[src/rtl/puf_test_pkg.sv]
// Shared constants and state type for the PUF test result-memory
// writer and reader.
package puf_test_pkg;

  localparam int RESULT_BASE_ADDR = 1;
  localparam int RESULT_NUM_WORDS = 8;
  localparam logic [7:0] FRAME_HEADER = 8'hA5;

  typedef enum logic [2:0] {
    ST_IDLE,
    ST_HDR,
    ST_LEN,
    ST_RD,
    ST_WAIT,
    ST_SEND,
    ST_CSUM,
    ST_DONE
  } rd_state_t;

endpackage

[src/rtl/result_mem_reader_sync_2ff.sv]
// Generic 2-flop level synchronizer.
// Resets to 0.
module sync_2ff #(
  parameter int WIDTH = 1
) (
  input  logic             clk,
  input  logic             rst_n,
  input  logic [WIDTH-1:0] i_d,
  output logic [WIDTH-1:0] o_q
);

  logic [WIDTH-1:0] r_meta;
  logic [WIDTH-1:0] r_sync;

  always_ff @(posedge clk or negedge rst_n) begin
    if (!rst_n) begin
      r_meta <= '0;
      r_sync <= '0;
    end else begin
      r_meta <= i_d;
      r_sync <= r_meta;
    end
  end

  assign o_q = r_sync;

endmodule

[src/rtl/result_mem_reader.sv]
// Reads the pass-count words from result memory and streams them
// to the host as HEADER, LEN, words, checksum over valid/ready.
module result_mem_reader
  import puf_test_pkg::*;
#(
  parameter int              ADDR_WIDTH = 13,
  parameter int              DATA_WIDTH = 8,
  parameter int              BASE_ADDR  = RESULT_BASE_ADDR,
  parameter int              NUM_WORDS  = RESULT_NUM_WORDS,
  parameter int              RD_LATENCY = 1,
  parameter logic [DATA_WIDTH-1:0] HEADER = FRAME_HEADER
) (
  input  logic                  clk,
  input  logic                  rst_n,
  input  logic                  test_done,
  input  logic                  host_req,
  output logic                  mem_re,
  output logic [ADDR_WIDTH-1:0] mem_raddr,
  input  logic [DATA_WIDTH-1:0] mem_dout,
  output logic [DATA_WIDTH-1:0] out_data,
  output logic                  out_valid,
  input  logic                  out_ready,
  output logic                  busy,
  output logic                  frame_done
);

  localparam logic [7:0] LAST_IDX = 8'(NUM_WORDS - 1);
  localparam logic [1:0] LAT_LAST = 2'(RD_LATENCY - 1);
  localparam logic [DATA_WIDTH-1:0] LEN_BYTE =
    DATA_WIDTH'(NUM_WORDS);

  rd_state_t             r_state;
  rd_state_t             w_next;
  logic                  w_td_sync;
  logic                  r_td_prev;
  logic                  r_armed;
  logic [7:0]            r_idx;
  logic [1:0]            r_wcnt;
  logic [DATA_WIDTH-1:0] r_csum;
  logic [DATA_WIDTH-1:0] r_hold;
  logic                  w_hs;
  logic                  w_start;

  sync_2ff #(.WIDTH(1)) u_sync (
    .clk   (clk),
    .rst_n (rst_n),
    .i_d   (test_done),
    .o_q   (w_td_sync)
  );

  assign w_hs    = out_valid & out_ready;
  // host_req and a trigger in the same cycle merge into one start
  assign w_start = host_req | (w_td_sync & ~r_td_prev & r_armed);

  always_comb begin
    w_next = r_state;
    unique case (r_state)
      ST_IDLE: if (w_start) w_next = ST_HDR;
      ST_HDR:  if (w_hs) w_next = ST_LEN;
      ST_LEN:  if (w_hs) w_next = ST_RD;
      ST_RD:   w_next = ST_WAIT;
      ST_WAIT: if (r_wcnt == LAT_LAST) w_next = ST_SEND;
      ST_SEND: if (w_hs)
        w_next = (r_idx < LAST_IDX) ? ST_RD : ST_CSUM;
      ST_CSUM: if (w_hs) w_next = ST_DONE;
      ST_DONE: w_next = ST_IDLE;
      default: w_next = ST_IDLE;
    endcase
  end

  always_comb begin
    mem_re     = 1'b0;
    mem_raddr  = '0;
    out_data   = '0;
    out_valid  = 1'b0;
    busy       = (r_state != ST_IDLE);
    frame_done = 1'b0;
    unique case (r_state)
      ST_HDR: begin
        out_valid = 1'b1;
        out_data  = HEADER;
      end
      ST_LEN: begin
        out_valid = 1'b1;
        out_data  = LEN_BYTE;
      end
      ST_RD: begin
        mem_re    = 1'b1;
        mem_raddr = ADDR_WIDTH'(BASE_ADDR)
                  + ADDR_WIDTH'(r_idx);
      end
      ST_SEND: begin
        out_valid = 1'b1;
        out_data  = r_hold;
      end
      ST_CSUM: begin
        out_valid = 1'b1;
        out_data  = r_csum;
      end
      ST_DONE: frame_done = 1'b1;
      default: ;
    endcase
  end

  always_ff @(posedge clk or negedge rst_n) begin
    if (!rst_n) begin
      r_state   <= ST_IDLE;
      r_td_prev <= 1'b0;
      r_armed   <= 1'b1;
      r_idx     <= '0;
      r_wcnt    <= '0;
      r_csum    <= '0;
      r_hold    <= '0;
    end else begin
      r_state   <= w_next;
      r_td_prev <= w_td_sync;
      if (r_state == ST_DONE)
        r_armed <= 1'b0;
      else if (!w_td_sync)
        r_armed <= 1'b1;
      unique case (r_state)
        ST_LEN: if (w_hs) begin
          r_csum <= LEN_BYTE;
          r_idx  <= '0;
        end
        ST_RD: r_wcnt <= '0;
        ST_WAIT: begin
          r_wcnt <= r_wcnt + 2'd1;
          if (r_wcnt == LAT_LAST)
            r_hold <= mem_dout;
        end
        ST_SEND: if (w_hs) begin
          r_csum <= r_csum ^ r_hold;
          r_idx  <= r_idx + 8'd1;
        end
        default: ;
      endcase
    end
  end

endmodule

[config.mk]
export PLATFORM = ihp-sg13g2
export DESIGN_NAME = result_mem_reader
export DESIGN_NICKNAME = d
export VERILOG_FILES = /design/src/rtl/puf_test_pkg.sv /design/src/rtl/result_mem_reader_sync_2ff.sv /design/src/rtl/result_mem_reader.sv
export SDC_FILE = /design/constraint.sdc
export NUM_CORES = 1
export LEC_CHECK = 0
export BUFFER_PORTS_ARGS = -buffer_cell sg13g2_buf_2
export CAP_MARGIN = 20
export CORE_MARGIN = 18
export CORE_UTILIZATION = 40
export CTS_CLUSTER_SIZE = 7
export DETAILED_ROUTE_END_ITERATION = 7
export PLACE_DENSITY = 0.72
export SLEW_MARGIN = 20
export SYNTH_ARGS = -nofsm -noshare
export SYNTH_HDL_FRONTEND = slang
export SYNTH_SLANG_ARGS = --single-unit
[constraint.sdc]
create_clock -name clk -period 1.4 [get_ports clk]
set_input_delay 0.07 -clock clk [delete_from_list [all_inputs] [get_ports clk]]
set_output_delay 0.07 -clock clk [all_outputs]
set_load 0.1 [all_outputs]
# Yosys cells after proc, flatten, opt, wreduce, memory -nomap -nowiden
# Index checks and enable logic that the tools add are counted.
dict set report word_totals {
  latch_bits 0
  romBits 0
  ff_bits 33
  output_inout_bits 25
  n_memories 0
  wordCells 64
  ramBits 0
}
dict set report op_classes {
  mux 22
  n_bitwise 6
  n_div 0
  addsub 3
  eq_ne 14
  n_reduce_logical 9
  shift 0
  order_cmp 1
  multipliers 0
}
# op n
set ops {}
lappend ops {{8-bit 2-to-1 mux} 4}
lappend ops {{8-bit case mux with 2 select lines} 2}
lappend ops {{8-bit case mux with 4 select lines} 1}
lappend ops {{3-bit case mux with 8 select lines} 1}
lappend ops {{3-bit 2-to-1 mux} 7}
lappend ops {{2-bit != test (second input constant)} 7}
lappend ops {{3-bit == test (second input constant)} 4}
lappend ops {{1-bit by 8-bit adder with 9-bit output (first input constant)} 1}
lappend ops {{9-bit 2-to-1 mux} 1}
lappend ops {{8-bit by 1-bit adder with 8-bit output (second input constant)} 1}
lappend ops {{8-bit by 3-bit < comparator with 1-bit output (second input constant)} 1}
lappend ops {{8-bit XOR} 1}
lappend ops {{3-bit by 2-bit == test with 1-bit output (second input constant)} 2}
lappend ops {{6-bit AND reduction} 1}
lappend ops {{1-bit 2-to-1 mux} 5}
lappend ops {{2-bit case mux with 2 select lines} 1}
lappend ops {{2-bit nonzero test} 2}
lappend ops {{4-bit OR reduction} 1}
lappend ops {{1-bit bitwise AND} 3}
lappend ops {{3-bit by 1-bit == test with 1-bit output (second input constant)} 1}
lappend ops {{3-bit logical NOT} 1}
lappend ops {{3-bit AND reduction} 1}
lappend ops {{3-bit nonzero test} 1}
lappend ops {{2-bit by 1-bit adder with 2-bit output (second input constant)} 1}
lappend ops {{4 further kinds} 4}

# Depth between registers and ports, before layout
# Gate-level depths: netlist (run 1).
dict set report depth {
  depth_word 6
  depth_mapped 7
  mapped_depth_nobuf 4
}

# Modules after synthesis
# A second synthesis (run 1) with hierarchy kept.
dict set report unflattened {
  hier_cells 198
  hier_area_um2 3318.2
}
# module instances seq_area_each_um2 area_each_um2 cells_per_inst
set by_module_without_submodules {}
lappend by_module_without_submodules {result_mem_reader 1 1518.7 3220.2 196}
lappend by_module_without_submodules {sync_2ff 1 98.0 98.0 2}

# Worst setup path before layout (run 1)
# Ideal clock, no wire load.
dict set report synth_timing {
  path_type {reg-to-output}
  from {register r_state[1]}
  to {output mem_raddr[8]}
  path_slack_ns -0.066
  t_arrival_ns 1.396
  path_stages_with_launch 7
  t_required_ns 1.330
  cell_sequence {dfrbpq_1 -> buf_16 -> nand2b_1 -> or2_1 -> buf_2 -> inv_1 -> and3_1}
}
dict set report synth_via {
  elab_chain_cells 2
}
# item line_no
set synth_rtl {}
lappend synth_rtl {{start: declaration} result_mem_reader.sv:32} ;# rd_state_t r_state;
lappend synth_rtl {{start signal: assignment} result_mem_reader.sv:115} ;# r_state <= w_next;
lappend synth_rtl {{3-bit by 2-bit == test with 1-bit output} result_mem_reader.sv:78} ;# unique case (r_state)
lappend synth_rtl {{9-bit 2-to-1 mux} result_mem_reader.sv:78}
lappend synth_rtl {{end: declaration} result_mem_reader.sv:18} ;# output logic [ADDR_WIDTH-1:0] mem_raddr,
# Every way passes these cells.

# Final worst setup path (run 1)
dict set report layout_timing {
  from {register r_state[0]}
  to {output mem_raddr[3]}
}
# Same word-level chain as after synthesis.

==> metrics, run 1 <==
status=complete, no violations; Combinational Power Share=0.415; Largest stage delay, worst path=0.22 ns; GRT overflow=0; Int Pwr=2580 uW; Worst-path clk slew=0.04 ns; Worst Setup Start Kind=register; top-area cell type share of the netlist area=0.478; vias in the first global route=1500; final hold vios=0; DPL Wire Length=4500 um; Final ANT Viol Nets=0; Sequential Power Share=0.466; Critical-path top delay cell=dfrbpq_1; CP required=1.33 ns; area grow syn2layout=14.9%; largest area contributor in the netlist=dfrbpq_1; Tcrit/Tclk final=0.940; # setup viols final=0; I/O Pins=38; Row Count=24; Core Util, Final=0.468; P per Cell Area=1060 nW/um^2; port buffer count=33; crit path max fanout=8; Worst Setup Path Type=reg2out; post-synthesis sequential area ratio=0.478; Metal3 usage=0.0793; crit path buf inv count=4; CP cell instances=buf_1, inv_1, or2_1, buf_1, nor2_1, buf_4; max-fanout violation count=0; Syn Std Cell Area=3390 um^2; Synth area leaders=dfrbpq_1, mux2_1, nor2_1; initial cell density of the core=0.407; Max-slew headroom=0.865; Yosys warning count=1; overall power=4130 uW; Post-synth top flop=dfrbpq_1; Die Y=128 um; initial antenna violation count=0; critical path launch point=r_state[0]; Placer Congestion=0.471; peak supply drop=0.00603 V; full die area=16400 um^2; largest net degree at the start of global routing=9; clock latency on the worst-skew pair=0.23 ns; Total Neg Setup Slack=0 ns; Slew @ Worst Pin=0.338 ns; Final Slew Violations=0; # fillers=510; Yosys reg bits=33; Inserted Clock Buffers=9; routed len/inst=23.4 um; Net Sw Power=1550 uW; Worst Setup End Kind=output pin; top-count cell post-synth=dfrbpq_1; clk sinks=33; Switching Share=0.375; DRT Pass-1 Iters=4; most frequent cell on the critical path=buf_1; syn_area_per_cell=17.2 um^2; unrepaired setup endpoints after global routing=yes; MaxCap Viol Count=0; worst r2r src=r_state[1]; Achievable Freq=0.760 GHz; gr busiest metal=Metal2; total global-route track usage=0.0532; min-delay src=mem_dout[2]; DIE WIDTH=128 um; Tapcells=0; CTS root buf=buf_4; share of cells above drive strength 1=0.186; CTS H-tree lvls=3; CTS tree=built; Clock power frac=0.119; Final Worst Setup Slack=0.0834 ns; NumNets Final=261; pre-CTS setup slack=0.268 ns; Placed Area=3600 um^2; worst hold path class=in2reg; post-layout min period=1.32 ns; DRT Wirelength=5930 um; static leakage=0.294 uW; vias post-DR=1440; DR iter-0 viols=52; cell area after layout=3890 um^2; Core ar.=8320 um^2; clk_skew=0.00857 ns; vias per cell=5.69; DRC Markers=0; GR Util Metal4=0; Post-synth top cells=dfrbpq_1, nor2_1, a21o_1, inv_1; CP delay by family, top=buffers and inverters; Syn Inst Count=197; Metal2 Usage GRT=0.141; post-synth cell types=30; Ant. Diodes=0; first-pass GRT wire length=9170 um; clk buf depth=2; Crit path arrival time=1.25 ns
flip-flops by register name, indices dropped and copies added, names as in the netlist:
| name | flops |
|---|---|
| u_sync.o_q | 1 |
| r_td_prev | 1 |
| r_wcnt | 2 |
| r_state | 3 |
| r_hold | 8 |
| r_idx | 8 |
| u_sync.r_meta | 1 |
| r_armed | 1 |
| r_csum | 8 |
power by group through the flow:
stage / clock (uW) / combinational (uW) / sequential, uW
after CTS: 497 / 1650 / 1930
after global routing: 539 / 1830 / 1960
final: 492 / 1710 / 1930
after floorplan: 0 / 1510 / 1890
after detailed placement: 0 / 1650 / 1940
after global placement: 0 / 1630 / 1940
layer usage:
layer   wire, um  up-vias  part of all wire
Metal1         -      792                 -
Metal4        63        0             0.011
Metal5         0        -                 0
Metal3      2560       15              0.43
Metal2      3310      633              0.56
worst reg2reg max path, stage delays in order, from the launching register on:
cell and delay, ns:
dfrbpq_1 0.23, nor2b_2 0.21, a22oi_1 0.26, a21o_1 0.17, mux2_1 0.11
layout make-up:
class	instances	area [um^2]	area share
sequential	33	1620	0.416
multi-input combinational	137	1480	0.379
timing repair buffer	52	541	0.139
clock buffer	9	131	0.0336
inverter	11	59.9	0.0154
clock inverter	7	38.1	0.00979
tie	4	29.0	0.00746
repair_timing:
action | in CTS | in global routing
setup buffers | 0 | 0
resized for setup | 0 | 17
hold buffers | 1 | 0
setup endpoints to repair | 0 | 15
endpoints found under the hold margin | 1 | 0
cell families after synthesis:
logic type      after synthesis  share of synthesized area
mux                          10                     0.0536
simple gates                 80                      0.213
flops                        33                      0.478
compound gates               33                      0.107
buf+inv                      26                     0.0868
xor+xnor                     14                     0.0600
other cells                   1                    0.00214
stage by stage:
step                hold slack (ns)  instances
CTS                          0.0263        253
finish                       0.0334        253
detailed placement            0.163        236
global route                0.00757        253
global placement              0.164        236
floorplan                     0.102        200
placed cells by master (no fill, tap or decap):
cell and count:
dfrbpq_1 33, nor2_1 21, buf_4 21, buf_2 19, inv_1 18, buf_1 18, a21o_1 11, nand3_1 10
mux2_1 10, nand2b_1 9, a22oi_1 9, nand2_1 8, xnor2_1 8, o21ai_1 8, and3_1 7, xor2_1 6
nor2b_1 6, nor3_1 5, and2_1 4, a21oi_1 4, tielo 4, nor2b_2 2, nor4_1 2, buf_8 2
or2_1 1, nand4_1 1, nor3_2 1, and3_2 1, or4_1 1, nand2_2 1, a221oi_1 1, dlygate4sd3_1 1
path summary, 6_finish.rpt:
| kind | end | slack [ns] | cells after the start |
|---|---|---|---|
| worst max-delay path | mem_raddr[3] | 0.08 | 6 |
| min in group asynchronous | r_hold[1] | 0.08 | 1 |
| worst min-delay path | r_hold[2] | 0.03 | 2 |
| worst max register to register | r_idx[3] | 0.30 | 4 |
| worst min register to register | u_sync.o_q | 0.20 | 0 |
| max in group asynchronous | r_idx[5] | 1.01 | 2 |
Power figures use the tool's default switching activity.
==> inputs of run 2 (changes only) <==
--- a/config.mk
+++ b/config.mk
@@ -7,11 +7,14 @@
 export LEC_CHECK = 0
 export BUFFER_PORTS_ARGS = -buffer_cell sg13g2_buf_2
 export CAP_MARGIN = 20
-export CORE_MARGIN = 18
+export CELL_PAD_IN_SITES_DETAIL_PLACEMENT = 0
+export CELL_PAD_IN_SITES_GLOBAL_PLACEMENT = 1
+export CORE_MARGIN = 22
 export CORE_UTILIZATION = 40
+export CTS_BUF_LIST = sg13g2_buf_16
 export CTS_CLUSTER_SIZE = 7
 export DETAILED_ROUTE_END_ITERATION = 7
-export PLACE_DENSITY = 0.72
+export PLACE_DENSITY = 0.85
 export SLEW_MARGIN = 20
 export SYNTH_ARGS = -nofsm -noshare
 export SYNTH_HDL_FRONTEND = slang
==> metrics, run 2 (synthesized netlist as in run 1, its figures left out) <==
status=complete, no violations; total global-route track usage=0.0485 (-0.00467); share of cells above drive strength 1=0.198 (+0.0119); Final ANT Viol Nets=0 (unchanged); Crit path arrival time=1.22 ns (-0.03 ns); clk buf depth=2 (unchanged); gr busiest metal=Metal2; largest net degree at the start of global routing=9 (unchanged); peak supply drop=0.00773 V (+28%); max-fanout violation count=0 (unchanged); I/O Pins=38 (unchanged); GR Util Metal4=0 (unchanged); Metal3 usage=0.0756 (-0.00372); Slew @ Worst Pin=0.312 ns (-0.0266 ns); DPL Wire Length=4610 um (+2.5%); P per Cell Area=1200 nW/um^2 (+13%); MaxCap Viol Count=0 (unchanged); crit path max fanout=8 (unchanged); Inserted Clock Buffers=9 (unchanged); critical path launch point=r_state[0]; crit path buf inv count=4 (unchanged); clock latency on the worst-skew pair=0.16 ns (-0.07 ns); Core Util, Final=0.490 (+0.0227); Critical-path top delay cell=buf_2; worst hold path class=in2reg; CP delay by family, top=buffers and inverters; Final Slew Violations=0 (unchanged); Placer Congestion=0.478 (+1.4%); Worst Setup Start Kind=register; clk sinks=33 (unchanged); commonest non-fill, non-tap cell in the layout=buf_2; port buffer count=33 (unchanged); CP required=1.33 ns (about the same); area grow syn2layout=20.5%; wire length on Metal2=3420 um (+3.5%); Tcrit/Tclk final=0.922 (-0.0182); Metal4 WL post-DR=21 um (-67%); Total Neg Setup Slack=0 ns (unchanged); Worst Setup Path Type=reg2out; Hold Path Cell Cnt=2 (unchanged); DRT Pass-1 Iters=4 (unchanged); NumNets Final=261 (unchanged); initial antenna violation count=0 (unchanged); reg2reg path depth=5 (+1); CTS H-tree lvls=3 (unchanged); Tapcells=0 (unchanged); min-delay src=mem_dout[6]; Core ar.=8320 um^2 (unchanged); CP cell instances=buf_1, inv_1, or2_1, buf_1, nor2_1, buf_2; vias per cell=5.67 (-0.42%); Worst-path clk slew=0.02 ns (-0.02 ns); Hold WS=0.104 ns (+0.0704 ns); DRT Wirelength=6050 um (+2.0%); overall power=4880 uW (+18%); Row Count=24 (unchanged); Achievable Freq=0.775 GHz (+2.0%); Die Y=136 um (+6.3%); # setup viols final=0 (unchanged); GRT overflow=0 (unchanged); critical path depth in cells=6 (unchanged); most frequent cell on the critical path=buf_1; Max-slew headroom=0.876 (+0.0106); unrepaired setup endpoints after global routing=no; CTS root buf=buf_16; vias in the first global route=1545 (+3.0%); worst r2r src=r_state[2]; clk_skew=0.00139 ns (-0.00718 ns); Largest stage delay, worst path=0.23 ns (about the same); final hold vios=0 (unchanged); DRC Markers=0 (unchanged); vias post-DR=1434 (-0.42%); initial cell density of the core=0.407 (unchanged); full die area=18500 um^2 (+13%); post-layout min period=1.29 ns (-0.0255 ns); commonest non-fill, non-tap cells in the layout=buf_2, dfrbpq_1, nor2_1, inv_1, buf_1; DR iter-0 viols=55 (+5.8%); Metal3 wire len=2610 um (+1.9%); CTS tree=built; DIE WIDTH=136 um (+6.3%); Ant. Diodes=0 (unchanged); Top Registers=r_csum x8, r_hold x8, r_idx x8; static leakage=0.291 uW (-0.91%); Worst Setup End Kind=output pin; Metal2 Usage GRT=0.125 (-0.0162); routed len/inst=23.9 um (+2.0%); first-pass GRT wire length=9580 um (+4.5%)
[run 2: cell count changes in the layout (fill, tap and decap cells not counted)]
cell,delta
buf_2,+17
buf_16,+9
buf_8,-2
buf_4,-21
buf_1,-3
[run 2: cell type report]
type / count / area [um^2]
flip-flops and latches: 33 / 1620
tie cells: 4 / 29.0
clock inverters: 7 / 38.1
clock buffers: 9 / 408
fillers: 483 / 4240
multi-input cells: 137 / 1480
repair buffers: 52 / 452
inverters: 11 / 59.9
[run 2: path summary, 6_finish.rpt]
| kind | to | slack [ns] |
|---|---|---|
| min | r_hold[6] | 0.10 |
| max in group asynchronous | r_idx[5] | 0.83 |
| max reg2reg | r_idx[4] | 0.29 |
| max | mem_raddr[7] | 0.11 |
| min reg2reg | u_sync.o_q | 0.19 |
| min in group asynchronous | r_csum[2] | 0.13 |
[run 2: per-stage QoR]
stage,worst slack (ns),cells,instance area (um^2)
2_1_floorplan,0.0199,200,3410
3_3_place_gp,0.251,236,3610
3_5_place_dp,0.229,236,3610
4_1_cts,0.0481,253,4070
5_1_grt,0.0130,253,4080
6_report,0.109,253,4080
[run 2: where the power goes]
part | switching (uW) | total (uW) | internal, uW
sequential | 190 | 1940 | 1750
combinational | 1110 | 1650 | 537
clock | 345 | 1290 | 947
[run 2: timing repair]
action | in CTS | in global routing
hold endpoints to repair | 1 | 0
hold buffers | 1 | 0
resized for setup | 0 | 2
endpoints found under the setup margin | 0 | 5
setup buffers | 0 | 0
[run 2: metal layers]
layer,part of all wire,up-vias
Metal5,0,-
Metal4,0.0035,0
Metal3,0.43,6
Metal2,0.57,633
Metal1,-,795
==> inputs of run 3 (changes only) <==
--- a/config.mk
+++ b/config.mk
@@ -9,6 +9,7 @@
 export CAP_MARGIN = 20
 export CELL_PAD_IN_SITES_DETAIL_PLACEMENT = 0
 export CELL_PAD_IN_SITES_GLOBAL_PLACEMENT = 1
+export CORE_ASPECT_RATIO = 0.5
 export CORE_MARGIN = 22
 export CORE_UTILIZATION = 40
 export CTS_BUF_LIST = sg13g2_buf_16
==> metrics, run 3 (synthesized netlist as in run 1, its figures left out) <==
status=complete, no violations; overall power=4930 uW (+1.1%); initial cell density of the core=0.407 (-0.000532); Switching Share=0.338 (+0.000819); vias per cell=5.93 (+4.6%); Crit path arrival time=1.20 ns (-0.02 ns); Sequential Power Share=0.390 (-0.007); Top Registers=r_csum x8, r_hold x8, r_idx x8; CP delay by family, top=buffers and inverters; Worst Setup Start Kind=register; Ant. Diodes=0 (unchanged); first-pass GRT wire length=9780 um (+2.1%); area grow syn2layout=22.3%; Row Count=17 (-29%); Final Slew Violations=0 (unchanged); Slew @ Worst Pin=0.319 ns (+0.00757 ns); r2r endpoint=r_idx[4]; Final ANT Viol Nets=0 (unchanged); crit path buf inv count=4 (unchanged); largest net degree at the start of global routing=9 (unchanged); Net Sw Power=1670 uW (+1.3%); DR iter-0 viols=105 (+91%); port buffer count=33 (unchanged); peak supply drop=0.00752 V (-2.7%); critical path launch point=r_state[0]; clock latency on the worst-skew pair=0.16 ns (about the same); worst hold path class=in2async; # fillers=478 (-1.0%); I/O Pins=38 (unchanged); DRC Markers=0 (unchanged); # setup viols final=0 (unchanged); Tcrit/Tclk final=0.909 (-0.0128); flop2flop setup slack=0.24 ns (-0.05 ns); CP required=1.33 ns (about the same); MaxCap Viol Count=0 (unchanged); clk_skew=0.00205 ns (+0.000657 ns); most frequent cell on the critical path=buf_1; Clock power frac=0.262 (-0.003); Critical-path top delay cell=buf_2; Core ar.=8330 um^2 (+0.13%); cell area after layout=4140 um^2 (+1.5%); final hold vios=0 (unchanged); Int Pwr=3260 uW (+0.94%); Core Util, Final=0.497 (+0.00677); total global-route track usage=0.0451 (-0.00345); full die area=19000 um^2 (+2.7%); Placer Congestion=0.503 (+5.2%); Combinational Power Share=0.348 (+0.010); post-layout min period=1.27 ns (-0.0179 ns); Largest stage delay, worst path=0.23 ns (about the same); crit path max fanout=8 (unchanged); P per Cell Area=1190 nW/um^2 (-0.44%); Worst-path clk slew=0.02 ns (about the same); Inserted Clock Buffers=9 (unchanged); CP cell instances=buf_1, inv_1, or2_1, buf_1, nor2_1, buf_2; DRT Pass-1 Iters=4 (unchanged); Total Neg Setup Slack=0 ns (unchanged); routed len/inst=24.7 um (+3.2%); DIE WIDTH=174 um (+28%); Die Y=109 um (-20%); DPL Wire Length=4640 um (+0.71%); CTS tree=built; Worst Setup End Kind=output pin; CTS H-tree lvls=3 (unchanged); postcts setup bufs=0 (unchanged); worst r2r src=r_state[0]; static leakage=0.292 uW (+0.16%); reg2reg path depth=5 (unchanged); vias post-DR=1494 (+4.2%); commonest non-fill, non-tap cell in the layout=dfrbpq_1; initial antenna violation count=0 (unchanged); NumNets Final=260 (-0.38%); GRT overflow=0 (unchanged); clk sinks=33 (unchanged); vias in the first global route=1510 (-2.3%); Placed Area=3670 um^2 (+1.8%); share of cells above drive strength 1=0.190 (-0.00715); clk buf depth=2 (unchanged); Max-slew headroom=0.873 (-0.00302); Worst Setup Path Type=reg2out; Tapcells=0 (unchanged); max-fanout violation count=0 (unchanged); Achievable Freq=0.785 GHz (+1.4%); DRT Wirelength=6220 um (+2.8%); CTS root buf=buf_16; commonest non-fill, non-tap cells in the layout=dfrbpq_1, buf_2, nor2_1, inv_1, buf_1; unrepaired setup endpoints after global routing=no
run 3: layout make-up:
type	instances	area [um^2]	share of cell area
sequential	33	1620	0.390
multi-input combinational	137	1480	0.356
clock inverter	7	38.1	0.00920
clock buffer	9	408	0.0986
inverter	11	59.9	0.0145
tie	4	29.0	0.00701
timing repair buffer	51	513	0.124
run 3: metal layers:
layer | wire [um] | track usage | up-vias
Metal1 | - | - | 793
Metal2 | 3730 | 0.127 | 662
Metal3 | 2340 | 0.0619 | 39
Metal4 | 148 | 0 | 0
Metal5 | 0 | 0 | -
run 3: power by group through the flow:
stage	Sequential (uW)	Combinational [uW]	Clock, uW
floorplan	1890	1510	0
global placement	1920	1680	0
detailed placement	1940	1700	0
CTS	1930	1730	1300
global route	1960	1830	1340
finish	1920	1720	1290
run 3: per-stage QoR:
stage / setup WS, ns / hold WS, ns / cells
final: 0.127 / 0.0989 / 252
after global placement: 0.261 / 0.162 / 235
after floorplan: 0.0199 / 0.102 / 200
after CTS: 0.0212 / 0.0894 / 252
after global routing: 0.0240 / 0.0910 / 252
after detailed placement: 0.207 / 0.162 / 235
run 3: how the worst max path moves through the flow:
stage | cells past startpoint | endpoint
after global placement | 4 | mem_raddr[8]
final | 6 | mem_raddr[1]
after global routing | 6 | mem_raddr[6]
after floorplan | 6 | mem_raddr[8]
after CTS | 4 | mem_raddr[8]
after detailed placement | 4 | mem_raddr[8]
run 3: repair_timing:
item                                    CTS  global route
endpoints found under the hold margin     1             0
endpoints found under the setup margin    0             2
hold buffers                              1             0
gates resized for setup                   0             1
